--- config.mk ---
export PLATFORM = ihp-sg13g2
export DESIGN_NAME = mem_map_ctrl
export DESIGN_NICKNAME = d
export VERILOG_FILES = /design/src/rtl/mem_map_pkg.sv /design/src/rtl/mem_map_ctrl_io_handshake_fsm.sv /design/src/rtl/mem_map_ctrl.sv
export SDC_FILE = /design/constraint.sdc
export NUM_CORES = 1
export LEC_CHECK = 0
export BUFFER_PORTS_ARGS = -buffer_cell sg13g2_buf_2
export CAP_MARGIN = 0
export CORE_AREA = 25 25 88 91
export CTS_CLUSTER_SIZE = 5
export DETAILED_ROUTE_END_ITERATION = 8
export DIE_AREA = 0 0 113 116
export MAX_ROUTING_LAYER = Metal4
export PLACE_DENSITY = 0.64
export SLEW_MARGIN = 20
export SYNTH_ARGS = -nofsm -noshare
export SYNTH_HDL_FRONTEND = slang
export SYNTH_SLANG_ARGS = --single-unit
--- constraint.sdc ---
create_clock -name clk -period 1.92 [get_ports clk]
set_input_delay 0.192 -clock clk [delete_from_list [all_inputs] [get_ports clk]]
set_output_delay 0.192 -clock clk [all_outputs]
set_load 0.1 [all_outputs]
--- src/rtl/mem_map_pkg.sv ---
// Shared definitions for the memory-map controller: region nibbles,
// fetch/load mux encodings, the IO handshake state type and decode helpers.
package mem_map_pkg;

  // Upper-address-nibble region codes
  localparam logic [3:0] DMEM_NIB = 4'b0001;
  localparam logic [3:0] IMEM_NIB = 4'b0010;
  localparam logic [3:0] DUAL_NIB = 4'b0011;
  localparam logic [3:0] BIOS_NIB = 4'b0100;
  localparam logic [3:0] IO_NIB   = 4'b1000;

  // Fetch mux encodings
  localparam logic [1:0] ILSEL_IMEM = 2'd0;
  localparam logic [1:0] ILSEL_BIOS = 2'd1;
  localparam logic [1:0] ILSEL_INV  = 2'd2;

  // W-stage load mux encodings
  localparam logic [1:0] DLSEL_DMEM = 2'd0;
  localparam logic [1:0] DLSEL_BIOS = 2'd1;
  localparam logic [1:0] DLSEL_IO   = 2'd2;

  typedef enum logic [1:0] {
    IDLE    = 2'd0,
    IO_WAIT = 2'd1,
    IO_DONE = 2'd2
  } io_state_t;

  // Load mux select for a data-address nibble; unmapped regions fall back to DMEM
  function automatic logic [1:0] dload_decode(input logic [3:0] nib);
    logic [1:0] sel;
    case (nib)
      DMEM_NIB, DUAL_NIB: sel = DLSEL_DMEM;
      BIOS_NIB:           sel = DLSEL_BIOS;
      IO_NIB:             sel = DLSEL_IO;
      default:            sel = DLSEL_DMEM;
    endcase
    return sel;
  endfunction

  // True when the nibble belongs to any defined region
  function automatic logic nib_mapped(input logic [3:0] nib);
    logic hit;
    case (nib)
      DMEM_NIB, IMEM_NIB, DUAL_NIB, BIOS_NIB, IO_NIB: hit = 1'b1;
      default:                                        hit = 1'b0;
    endcase
    return hit;
  endfunction

endpackage

--- src/rtl/mem_map_ctrl_io_handshake_fsm.sv ---
// IO request/acknowledge handshake: issues io_req for an M-stage IO access,
// freezes the pipeline until io_ack or a timeout, and parks in IO_DONE while
// another source still holds the pipeline so the access is never re-issued.
module io_handshake_fsm
  import mem_map_pkg::*;
#(
  parameter int IO_TIMEOUT = 16
) (
  input  logic clk,
  input  logic rst_n,
  input  logic io_access_i,
  input  logic io_store_i,
  input  logic io_ack_i,
  input  logic ext_stall_i,
  output logic io_req_o,
  output logic io_we_o,
  output logic stall_o,
  output logic io_timeout_o
);

  localparam logic [7:0] CNT_LAST = 8'(IO_TIMEOUT - 1);

  io_state_t  state_q, state_d;
  logic [7:0] cnt_q, cnt_d;
  logic       we_q, we_d;
  logic       req, we, stl, tmo;

  // State, wait counter and latched store flag
  always_ff @(posedge clk or negedge rst_n) begin
    if (!rst_n) begin
      state_q <= IDLE;
      cnt_q   <= 8'd0;
      we_q    <= 1'b0;
    end else begin
      state_q <= state_d;
      cnt_q   <= cnt_d;
      we_q    <= we_d;
    end
  end

  // Next-state and handshake outputs; ack takes precedence over timeout
  always_comb begin
    state_d = state_q;
    cnt_d   = cnt_q;
    we_d    = we_q;
    req     = 1'b0;
    we      = 1'b0;
    stl     = 1'b0;
    tmo     = 1'b0;
    case (state_q)
      IDLE: begin
        if (io_access_i) begin
          req     = 1'b1;
          we      = io_store_i;
          stl     = 1'b1;
          we_d    = io_store_i;
          cnt_d   = 8'd0;
          state_d = IO_WAIT;
        end
      end
      IO_WAIT: begin
        req   = 1'b1;
        we    = we_q;
        stl   = 1'b1;
        cnt_d = cnt_q + 8'd1;
        if (io_ack_i) begin
          stl     = 1'b0;
          state_d = ext_stall_i ? IO_DONE : IDLE;
        end else if (cnt_q == CNT_LAST) begin
          stl     = 1'b0;
          tmo     = 1'b1;
          state_d = ext_stall_i ? IO_DONE : IDLE;
        end
      end
      IO_DONE: begin
        if (!ext_stall_i) begin
          state_d = IDLE;
        end
      end
      default: state_d = IDLE;
    endcase
  end

  // A reset abandons any transaction at once, even with the access still presented
  assign io_req_o     = req & rst_n;
  assign io_we_o      = we & rst_n;
  assign stall_o      = stl & rst_n;
  assign io_timeout_o = tmo & rst_n;

endmodule

--- src/rtl/mem_map_ctrl.sv ---
// Memory-map controller: region store enables, fetch/load mux selects,
// registered W-stage load select and the stalling IO handshake.
// Optional access-fault monitor enabled by defining ACCESS_FAULT_EN.
module mem_map_ctrl
  import mem_map_pkg::*;
#(
  parameter int WE_W       = 4,
  parameter int IO_TIMEOUT = 16
) (
  input  logic            clk,
  input  logic            rst_n,
  input  logic [3:0]      pc_upper_f,
  input  logic [3:0]      pc_upper_m,
  input  logic [3:0]      adr_upper_m,
  input  logic [WE_W-1:0] we_m,
  input  logic            re_m,
  input  logic            ext_stall,
  output logic [WE_W-1:0] iwea,
  output logic [WE_W-1:0] dwea,
  output logic [1:0]      iload_sel,
  output logic [1:0]      dload_sel,
  output logic            io_req,
  output logic            io_we,
  input  logic            io_ack,
  output logic            stall,
  output logic            io_timeout,
  output logic            fault,
  input  logic            fault_clr
);

  logic       any_we;
  logic       io_access;
  logic [1:0] dload_q, dload_d;

  assign any_we    = |we_m;
  assign io_access = (adr_upper_m == IO_NIB) & (re_m | any_we);

  io_handshake_fsm #(
    .IO_TIMEOUT(IO_TIMEOUT)
  ) u_io_fsm (
    .clk         (clk),
    .rst_n       (rst_n),
    .io_access_i (io_access),
    .io_store_i  (any_we),
    .io_ack_i    (io_ack),
    .ext_stall_i (ext_stall),
    .io_req_o    (io_req),
    .io_we_o     (io_we),
    .stall_o     (stall),
    .io_timeout_o(io_timeout)
  );

  // Store enables; IMEM writes only while the storing instruction runs from BIOS
  always_comb begin
    dwea = '0;
    iwea = '0;
    case (adr_upper_m)
      DMEM_NIB: dwea = we_m;
      DUAL_NIB: begin
        dwea = we_m;
        if (pc_upper_m == BIOS_NIB) iwea = we_m;
      end
      IMEM_NIB: begin
        if (pc_upper_m == BIOS_NIB) iwea = we_m;
      end
      default: begin
        dwea = '0;
        iwea = '0;
      end
    endcase
    if (stall) begin
      dwea = '0;
      iwea = '0;
    end
  end

  // Fetch source for the F-stage PC
  always_comb begin
    case (pc_upper_f)
      DMEM_NIB: iload_sel = ILSEL_IMEM;
      BIOS_NIB: iload_sel = ILSEL_BIOS;
      default:  iload_sel = ILSEL_INV;
    endcase
  end

  assign dload_d = dload_decode(adr_upper_m);

  // W-stage load select advances with the pipeline only
  always_ff @(posedge clk or negedge rst_n) begin
    if (!rst_n) begin
      dload_q <= DLSEL_DMEM;
    end else if (!(stall | ext_stall)) begin
      dload_q <= dload_d;
    end
  end

  assign dload_sel = dload_q;

`ifdef ACCESS_FAULT_EN
  logic fault_q;
  logic fault_set;

  assign fault_set = ((adr_upper_m == BIOS_NIB) & any_we)
                   | (~nib_mapped(adr_upper_m) & (re_m | any_we))
                   | (iload_sel == ILSEL_INV)
                   | io_timeout;

  // Sticky fault flag; a new fault outranks a simultaneous clear
  always_ff @(posedge clk or negedge rst_n) begin
    if (!rst_n) begin
      fault_q <= 1'b0;
    end else if (fault_set) begin
      fault_q <= 1'b1;
    end else if (fault_clr) begin
      fault_q <= 1'b0;
    end
  end

  assign fault = fault_q;
`else
  logic unused_fault_clr;
  assign unused_fault_clr = fault_clr;
  assign fault            = 1'b0;
`endif

endmodule

Word-level counts from Yosys, hierarchy flattened
Index checks and enable logic that the tools add are counted.

storage, ports and cells
  flip-flop bits (word level) = 13
  latch bits = 0
  RAM bits = 0
  memory bits (read-only) = 0
  input bits = 22
  output and inout bits = 17
  logic and storage cells = 59
  memories kept = 0

cells by class
  add/sub/neg operators = 1
  $mul = 0
  div/mod/pow operators = 0
  order comparisons = 0
  equality and inequality tests = 14
  shift-type cells = 0
  muxes and demuxes = 25
  bitwise operators = 7
  reduce and logical (&&, ||, !) cells = 8

operators with widths
  operator               count
  $mux W4                5
  $pmux W8 S2            1
  $eq A4 B3 Y1 const B   3
  $mux W2                5
  $add A8 B1 Y8 const B  1
  $eq A4 B1 Y1 const B   2
  $eq A4 B2 Y1 const B   2
  $eq A8 B4 Y1 const B   1
  $mux W8                1
  $pmux W2 S2            2
  $mux W1                7
  $pmux W1 S2            3
  $pmux W2 S3            1
  $and A1 B1 Y1          5
  $eq A4 B4 Y1 const B   1
  $ne A2 B2 Y1 const B   2
  $reduce_and A2 Y1      2
  $reduce_or A2 Y1       2
  $reduce_or A4 Y1       1
  $ne A3 B2 Y1 const B   1
  $reduce_and A3 Y1      1
  $eq A2 B1 Y1 const B   1
  $eq A2 B2 Y1 const B   1
  $logic_not A2 Y1       1
  other kinds (2)        3

Depth between registers and ports, before layout
Gate-level depths: netlist of run 1.

  word-level depth = 7
  gate-level depth with buffers = 6
  mapped depth without buffers = 5

Cells and area by module
From an unflattened synthesis of run 1, not the netlist that was laid out.

second synthesis, totals
  cell total of the unflattened synthesis = 115
  area total of the unflattened synthesis = 1689.2 um^2

by module, submodules not included
  module            times used  cells each  area each (um^2)  seq. area each (um^2)
  io_handshake_fsm  1           80          1262.8            538.9
  mem_map_ctrl      1           35          426.4             98.0

Worst setup path after synthesis of run 1
Ideal clock, no wire load.

  kind = input-to-output
  start = input pc_upper_f[2]
  end = output iload_sel[0]
  data arrival time = 1.473 ns
  required time = 1.728 ns
  slack = 0.255 ns
  cell stages on the path = 2
  path buffers = 0
  path through = inv_1 -> nor4_1

on the way
  longest elaborated chain between the ends = 2

ends and longest elaborated chain
  what                                          line                RTL
  from (decl)                                   mem_map_ctrl.sv:12  input logic [3:0] pc_upper_f,
  $eq A4 B3 Y1 or $eq A4 B1 Y1 (tied branches)  mem_map_ctrl.sv:79  case (pc_upper_f)
  $pmux W2 S2 *                                 mem_map_ctrl.sv:79
  to (decl)                                     mem_map_ctrl.sv:20  output logic [1:0] iload_sel,

Mark *: on every way between the ends. The rest lies on a longest branch, timed or not.

Final worst setup path of run 1
  start = register u_io_fsm.cnt_q[1]
  end = output dwea[2]

on the way
  longest elaborated chain between the ends = 6

ends and longest elaborated chain
  what                    line                                 RTL
  from (decl)             mem_map_ctrl_io_handshake_fsm.sv:24  logic [7:0] cnt_q, cnt_d;
  from (signal assigned)  mem_map_ctrl_io_handshake_fsm.sv:36  cnt_q <= cnt_d;
  $eq A8 B4 Y1            mem_map_ctrl_io_handshake_fsm.sv:69  end else if (cnt_q == CNT_LAST) begin
  $mux W1                 mem_map_ctrl_io_handshake_fsm.sv:69
  $mux W1                 mem_map_ctrl_io_handshake_fsm.sv:66  if (io_ack_i) begin
  $pmux W1 S2             mem_map_ctrl_io_handshake_fsm.sv:50  case (state_q)
  $and A1 B1 Y1           mem_map_ctrl_io_handshake_fsm.sv:87  assign stall_o = stl & rst_n;
  $mux W4                 mem_map_ctrl.sv:71                   if (stall) begin
  to (decl)               mem_map_ctrl.sv:19                   output logic [WE_W-1:0] dwea,

Every way passes these cells.

==> results.cfg, run 1 <==
[timing]
setup_tns_ps = 0
rsz0062_at_grt = false
hold_viol = 0
fin_hold_ws_ps = 177.8
worst_slew_pin_slew_ps = 278.0
final.setup_skew_ps = 3.099
slew_headroom_pct = 88.91
fin_crit_ps = 1622
fmax_ghz = 0.6166
post-route-period-util_pct = 84.47
setup_slack_ps = 298.1
maxSlewViolCount = 0
drv_fanout = 0
setup_violations = 0

[synth]
synth_top_area_share_pct = 40.72
synth_cell_types = 27
yosysTopAreaCell = dfrbpq_1
syn_area_um2 = 1564
synth_seq_area_share_pct = 40.72
syn_nets = 139
yosysMostFrequentCell = o21ai_1
synthCells = 117
syn_area_per_cell_um2 = 13.37
netlist_top_cells_area = dfrbpq_1 41%, o21ai_1 10%, nor2_1 7.0%
yosysWarnings = 1
synthFlopType = dfrbpq_1
synth-seq-cells = 13
synthTopCellsByCount = 18 x o21ai_1, 17 x inv_1, 15 x nor2_1, 13 x dfrbpq_1

[floorplan]
die_area_um2 = 13110
start_util_pct = 39.00
die_height_um = 116
num_io_pins = 39
coreArea_um2 = 4010
die_w_um = 113
taps = 0
row_count = 17

[critical_path]
rr_worst_depth = 4
regToRegSetupSlack_ps = 740
critPathLaunch = u_io_fsm.cnt_q[1]
worstPathRequired_ps = 1730
critPathMaxFanout = 6
critPathCaptureType = output pin
r2r_end = dload_sel[1]
worstPathArrival_ps = 1430
path_class = reg -> out
r2r-start = u_io_fsm.cnt_q[1]
worstSetupStartpointType = register

[layout]
finalNetCount = 180
final_area_um2 = 1909
ff_latch_area_um2 = 636.9
multi_input_area_um2 = 791.1
antenna_cells = 0
drive_gt1_share_pct = 27.39
area_growth_pct = 22.04
num-fill-cells = 256

[clock_network]
clock_path_buffers = 2
cts_resized = 0
cts_max_level = 1
holdBufCountCts = 0
cts_buffers = 3
insertion_delay_ps = 170
cts.sinks = 13
cts_root_buffer = buf_2
cts_setup_buffers = 0
tritoncts = built
path_clk_slew_ps = 70

[pwr]
p_per_area_nw_per_um2 = 367.6
power_leakage_nw = 137.7
peakVddDrop_mv = 1.929

[global_route]
grt_pass1_vias = 928
grt_pass1_wl_mm = 5.788
grtUsageTotal_pct = 5.497
antenna_found_initial = 0
grt.overflow.total = 0
grt_max_degree = 9

[placement]
dp_hpwl_mm = 3.197
place.port_buffers = 36
pre_cts_ws_ps = 470.8
gp_congestion = 0.7020
dpl_cell_area_um2 = 1876

[drt]
wl_mm = 3.638
dr.pass1.iters = 4
avgViaCountPerCell = 5.586
antenna_left = 0
drt_iter0_markers = 29
vias = 877
wire_per_inst_um = 23.17
drc_errors = 0

[hold_path]
hold_start = ext_stall
whs_path_depth = 2
holdPathEnd = u_io_fsm.state_q[1]
hold_class = in -> reg

[status]
status = finished clean

[run]
cap_violations = 0
state kept, by name, summed over array words and instances, names as in the netlist:
register	flops
dload_sel	2
u_io_fsm.cnt_q	8
u_io_fsm.state_q	2
u_io_fsm.we_q	1
how the worst max path moves through the flow:
stage / slack (ps) / endpoint / cells after the start
floorplan: 260 / iload_sel[0] / 2
global placement: 520 / dwea[0] / 7
detailed placement: 470 / dwea[2] / 7
finish: 300 / dwea[2] / 6
global route: 140 / dwea[2] / 6
CTS: 290 / dwea[2] / 6
through the flow:
stage | cells | utilization [%] | total power [mW]
finish | 157 | 47.60 | 0.7017
global route | 157 | 47.60 | 0.7395
CTS | 157 | 47.60 | 0.7056
detailed placement | 153 | 46.79 | 0.6246
global placement | 153 | 46.79 | 0.6184
floorplan | 117 | - | 0.5770
cell type report:
type	instances	area share, %
clock buffers	3	1.426
clock inverters	1	0.2852
inverters	17	4.848
multi-input cells	83	41.44
flip-flops and latches	13	33.36
tie cells	1	0.3802
repair buffers	39	18.25
placed cells by master, fill, tap and decap left out:
| master | netlist | final |
|---|---|---|
| a21oi_1 | 3 | 3 |
| nor2b_2 | 1 | 1 |
| nand4_1 | 1 | 1 |
| nor4_1 | 4 | 4 |
| dfrbpq_1 | 13 | 13 |
| xnor2_1 | 1 | 1 |
| and4_1 | 2 | 2 |
| or3_1 | 1 | 1 |
| nor4_2 | 1 | 1 |
| a22oi_1 | 1 | 1 |
| nor2b_1 | 4 | 4 |
| mux2_1 | 2 | 2 |
| tielo | 1 | 1 |
| nor3_1 | 4 | 4 |
| nor2_1 | 15 | 15 |
| o21ai_1 | 18 | 18 |
| buf_2 | 0 | 39 |
| inv_1 | 17 | 18 |
| nand3_1 | 4 | 4 |
| a221oi_1 | 1 | 1 |
| nand2_2 | 2 | 2 |
| or2_1 | 1 | 1 |
| nand2b_1 | 2 | 2 |
| and3_1 | 1 | 1 |
| buf_1 | 1 | 3 |
| nand2_1 | 7 | 7 |
| and2_1 | 7 | 7 |
where the power goes:
group	internal (mW)	switching, mW	total, mW
Clock	0.0329	0.0516	0.0846
Combinational	0.0549	0.0925	0.147
Sequential	0.436	0.0336	0.470
worst max-delay path, cell delays in order, from the launching register on:
cell and delay [ps]:
dfrbpq_1 240, and4_1 260, nand2_2 100, a22oi_1 180
o21ai_1 160, nor2_1 90, buf_2 230
cell families (layout without fill, tap and decap cells):
family / count (synthesis) / in the layout / share of synthesized area [%]
AND/OR/NAND/NOR: 57 / 57 / 33.53
AO/OA/AOI/OAI: 23 / 23 / 13.80
buffers and inverters: 20 / 60 / 8.237
flip-flops: 13 / 13 / 40.72
multiplexers: 2 / 2 / 2.320
other: 1 / 1 / 0.4640
XOR/XNOR: 1 / 1 / 0.9281
metal layers:
layer	wire length, µm	global-route usage [%]
Metal4	59	0
Metal2	1856	9.248
Metal3	1723	6.887
Metal5	0	-
No activity file was read; power rests on OpenSTA's default activity.
==> inputs of run 2 (changes only) <==
--- a/config.mk
+++ b/config.mk
@@ -5,6 +5,7 @@
 export SDC_FILE = /design/constraint.sdc
 export NUM_CORES = 1
 export LEC_CHECK = 0
+export ABC_AREA = 1
 export BUFFER_PORTS_ARGS = -buffer_cell sg13g2_buf_2
 export CAP_MARGIN = 0
 export CORE_AREA = 25 25 88 91
@@ -12,7 +13,7 @@
 export DETAILED_ROUTE_END_ITERATION = 8
 export DIE_AREA = 0 0 113 116
 export MAX_ROUTING_LAYER = Metal4
-export PLACE_DENSITY = 0.64
+export PLACE_DENSITY = 0.66
 export SLEW_MARGIN = 20
 export SYNTH_ARGS = -nofsm -noshare
 export SYNTH_HDL_FRONTEND = slang
==> constraint.sdc (replaced) <==
create_clock -name clk -period 1.35 [get_ports clk]
set_input_delay 0.135 -clock clk [delete_from_list [all_inputs] [get_ports clk]]
set_output_delay 0.135 -clock clk [all_outputs]
set_load 0.1 [all_outputs]
==> run 2 against run 1 <==
Synthesized area decreased by 2.4%. Non-clock buffer count grew 9. Die area did not move. Largest cell class unchanged. Synthesized cell count rose by 0.85%.
==> results.cfg, run 2 <==
[layout]
antenna_cells = 0
drive_gt1_share_pct = 40.48
finalNetCount = 191
num-fill-cells = 242
largest_register_ffs = 8
layout.core_utilization_pct = 53.17
instances_no_fill = 168
top_register = u_io_fsm.cnt_q
ff_latch_area_um2 = 642.3
final_cell_mix = 29 x buf_2, 17 x nand2_1, 14 x inv_1, 13 x nand3_1, 12 x buf_1
mostFrequentLayoutCell = buf_2
area_growth_pct = 39.71
multi_input_area_um2 = 823.7

[timing]
setup_slack_ps = 69.65
worst_slew_pin_slew_ps = 334.7
hold_viol = 0
rsz0062_at_grt = true
slew_headroom_pct = 86.65
maxSlewViolCount = 0
drv_fanout = 0
post-route-period-util_pct = 94.84
fmax_ghz = 0.7810
setup_violations = 0
final.setup_skew_ps = 10.99
fin_hold_ws_ps = 164.9
fin_crit_ps = 1280

[floorplan]
row_count = 17
taps = 0
die_w_um = 113
die_height_um = 116
die_area_um2 = 13110
num_io_pins = 39
coreArea_um2 = 4010
start_util_pct = 38.05

[drt]
drc_errors = 0
avgViaCountPerCell = 5.381
vias = 904
wl_mm = 3.872
wire_per_inst_um = 23.05
dr.pass1.iters = 3
drt_iter0_markers = 101
antenna_left = 0

[critical_path]
worstSetupStartpointType = register
critPathMaxFanout = 6
slowest_delay_ps = 210
cpMaxStageDelayCell = dfrbpq_1
worstPathRequired_ps = 1220
critPathCaptureType = output pin
worstPathArrival_ps = 1150
path_class = reg -> out
critPathMostFrequentCell = nand2_2
path_cells = inv_1, nand2_1, nor2_2, nand2_2, nand2_2, nand2_2, nand2_2, nand2_2, nor2_2, buf_8

[synth]
syn_nets = 140
synth_cell_types = 20
syn_area_per_cell_um2 = 12.93
synth_top_area_share_pct = 41.74
synthTopCellsByCount = 17 x nand2_1, 13 x dfrbpq_1, 13 x inv_1, 13 x nand3_1, 13 x nor2_1
yosysMostFrequentCell = nand2_1
synth-seq-cells = 13
synthCells = 118
yosysWarnings = 1
netlist_top_cells_area = dfrbpq_1 42%, nand2_1 8.1%, nand3_1 7.7%
synth_seq_area_share_pct = 41.74
synthFlopType = dfrbpq_1
yosysTopAreaCell = dfrbpq_1
syn_area_um2 = 1526

[pwr]
peakVddDrop_mv = 4.277
power_leakage_nw = 129.8
swShare_pct = 23.83
combinationalPowerShare_pct = 20.7
pwr-share-seq_pct = 66.1
p_per_area_nw_per_um2 = 442.3
intPower_mw = 0.7181
switching_power_mw = 0.2247
clkPwrFrac_pct = 13.2

[placement]
place.port_buffers = 36
dp.cells = 158
gp_congestion = 0.7519
pre_cts_ws_ps = 79.92
dp_hpwl_mm = 3.097

[global_route]
grt.overflow.total = 0
grt_pass1_vias = 925
grt_pass1_wl_mm = 5.817
antenna_found_initial = 0
grtUsageTotal_pct = 5.605
grt_max_degree = 8

[run]
cap_violations = 0

[status]
status = finished clean

[clock_network]
cts.sinks = 13
insertion_delay_ps = 180
cts_root_buffer = buf_2
cts_max_level = 1
tritoncts = built
path_clk_slew_ps = 80
cts_buffers = 3
clock_path_buffers = 2

[hold_path]
hold_class = in -> reg
run 2: cells by family after synthesis:
logic type / after synthesis / synth area share [%]
compound gates: 16 / 10.23
buf+inv: 17 / 7.015
flops: 13 / 41.74
other cells: 1 / 0.4756
simple gates: 71 / 40.55
run 2: power groups by stage:
stage	registers [mW]	logic [mW]	clock network [mW]
after CTS	0.629	0.168	0.129
after floorplan	0.636	0.104	0
final	0.624	0.195	0.124
after detailed placement	0.636	0.162	0
after global routing	0.626	0.212	0.143
after global placement	0.635	0.158	0
run 2: metrics by stage:
step / total power, mW / cell area [µm²] / TNS, ps
final: 0.9430 / 2132 / 0
after global routing: 0.9813 / 2132 / -307.2
after CTS: 0.9263 / 2021 / 0
after detailed placement: 0.7987 / 1891 / 0
after global placement: 0.7930 / 1891 / 0
after floorplan: 0.7401 / 1542 / -1328
run 2: path summary, 6_finish.rpt:
| check | endpoint | start | cells past startpoint | slack [ps] |
|---|---|---|---|---|
| max in group asynchronous | dload_sel[1] | rst_n | 3 | 730 |
| worst min-delay path | u_io_fsm.state_q[1] | ext_stall | 3 | 160 |
| worst min register to register | dload_sel[1] | dload_sel[1] | 2 | 300 |
| worst max register to register | u_io_fsm.cnt_q[7] | u_io_fsm.cnt_q[0] | 8 | 290 |
| min in group asynchronous | u_io_fsm.we_q | rst_n | 1 | 180 |
| worst max-delay path | dwea[1] | u_io_fsm.cnt_q[4] | 10 | 70 |
run 2: repair_timing:
item                                    in CTS  in global routing
gates cloned                                 0                  0
gates resized for setup                     14                 16
hold buffers                                 0                  0
setup buffers                                2                  4
pin swaps                                    1                  3
endpoints found under the setup margin       9                 10
run 2: final cells by class:
type                            count  share of cell area, %
Tie cell                            1                 0.3404
Clock inverter                      1                 0.2553
Timing Repair Buffer               48                  25.36
Inverter                           15                  4.000
Clock buffer                        3                  1.277
Multi-Input combinational cell     87                  38.64
Sequential cell                    13                  30.13
run 2: layer usage:
layer   track usage [%]  vias up  wire (µm)
Metal2            8.579      408       1748
Metal5                -        -          0
Metal1                -      487          -
Metal4                0        0         73
Metal3            7.699        9       2050
run 2: critical path, delay by kind of cell, from the launching register on:
kind / cells / cell delay, ps
simple gates: 8 / 580
flops: 1 / 210
buf+inv: 2 / 180
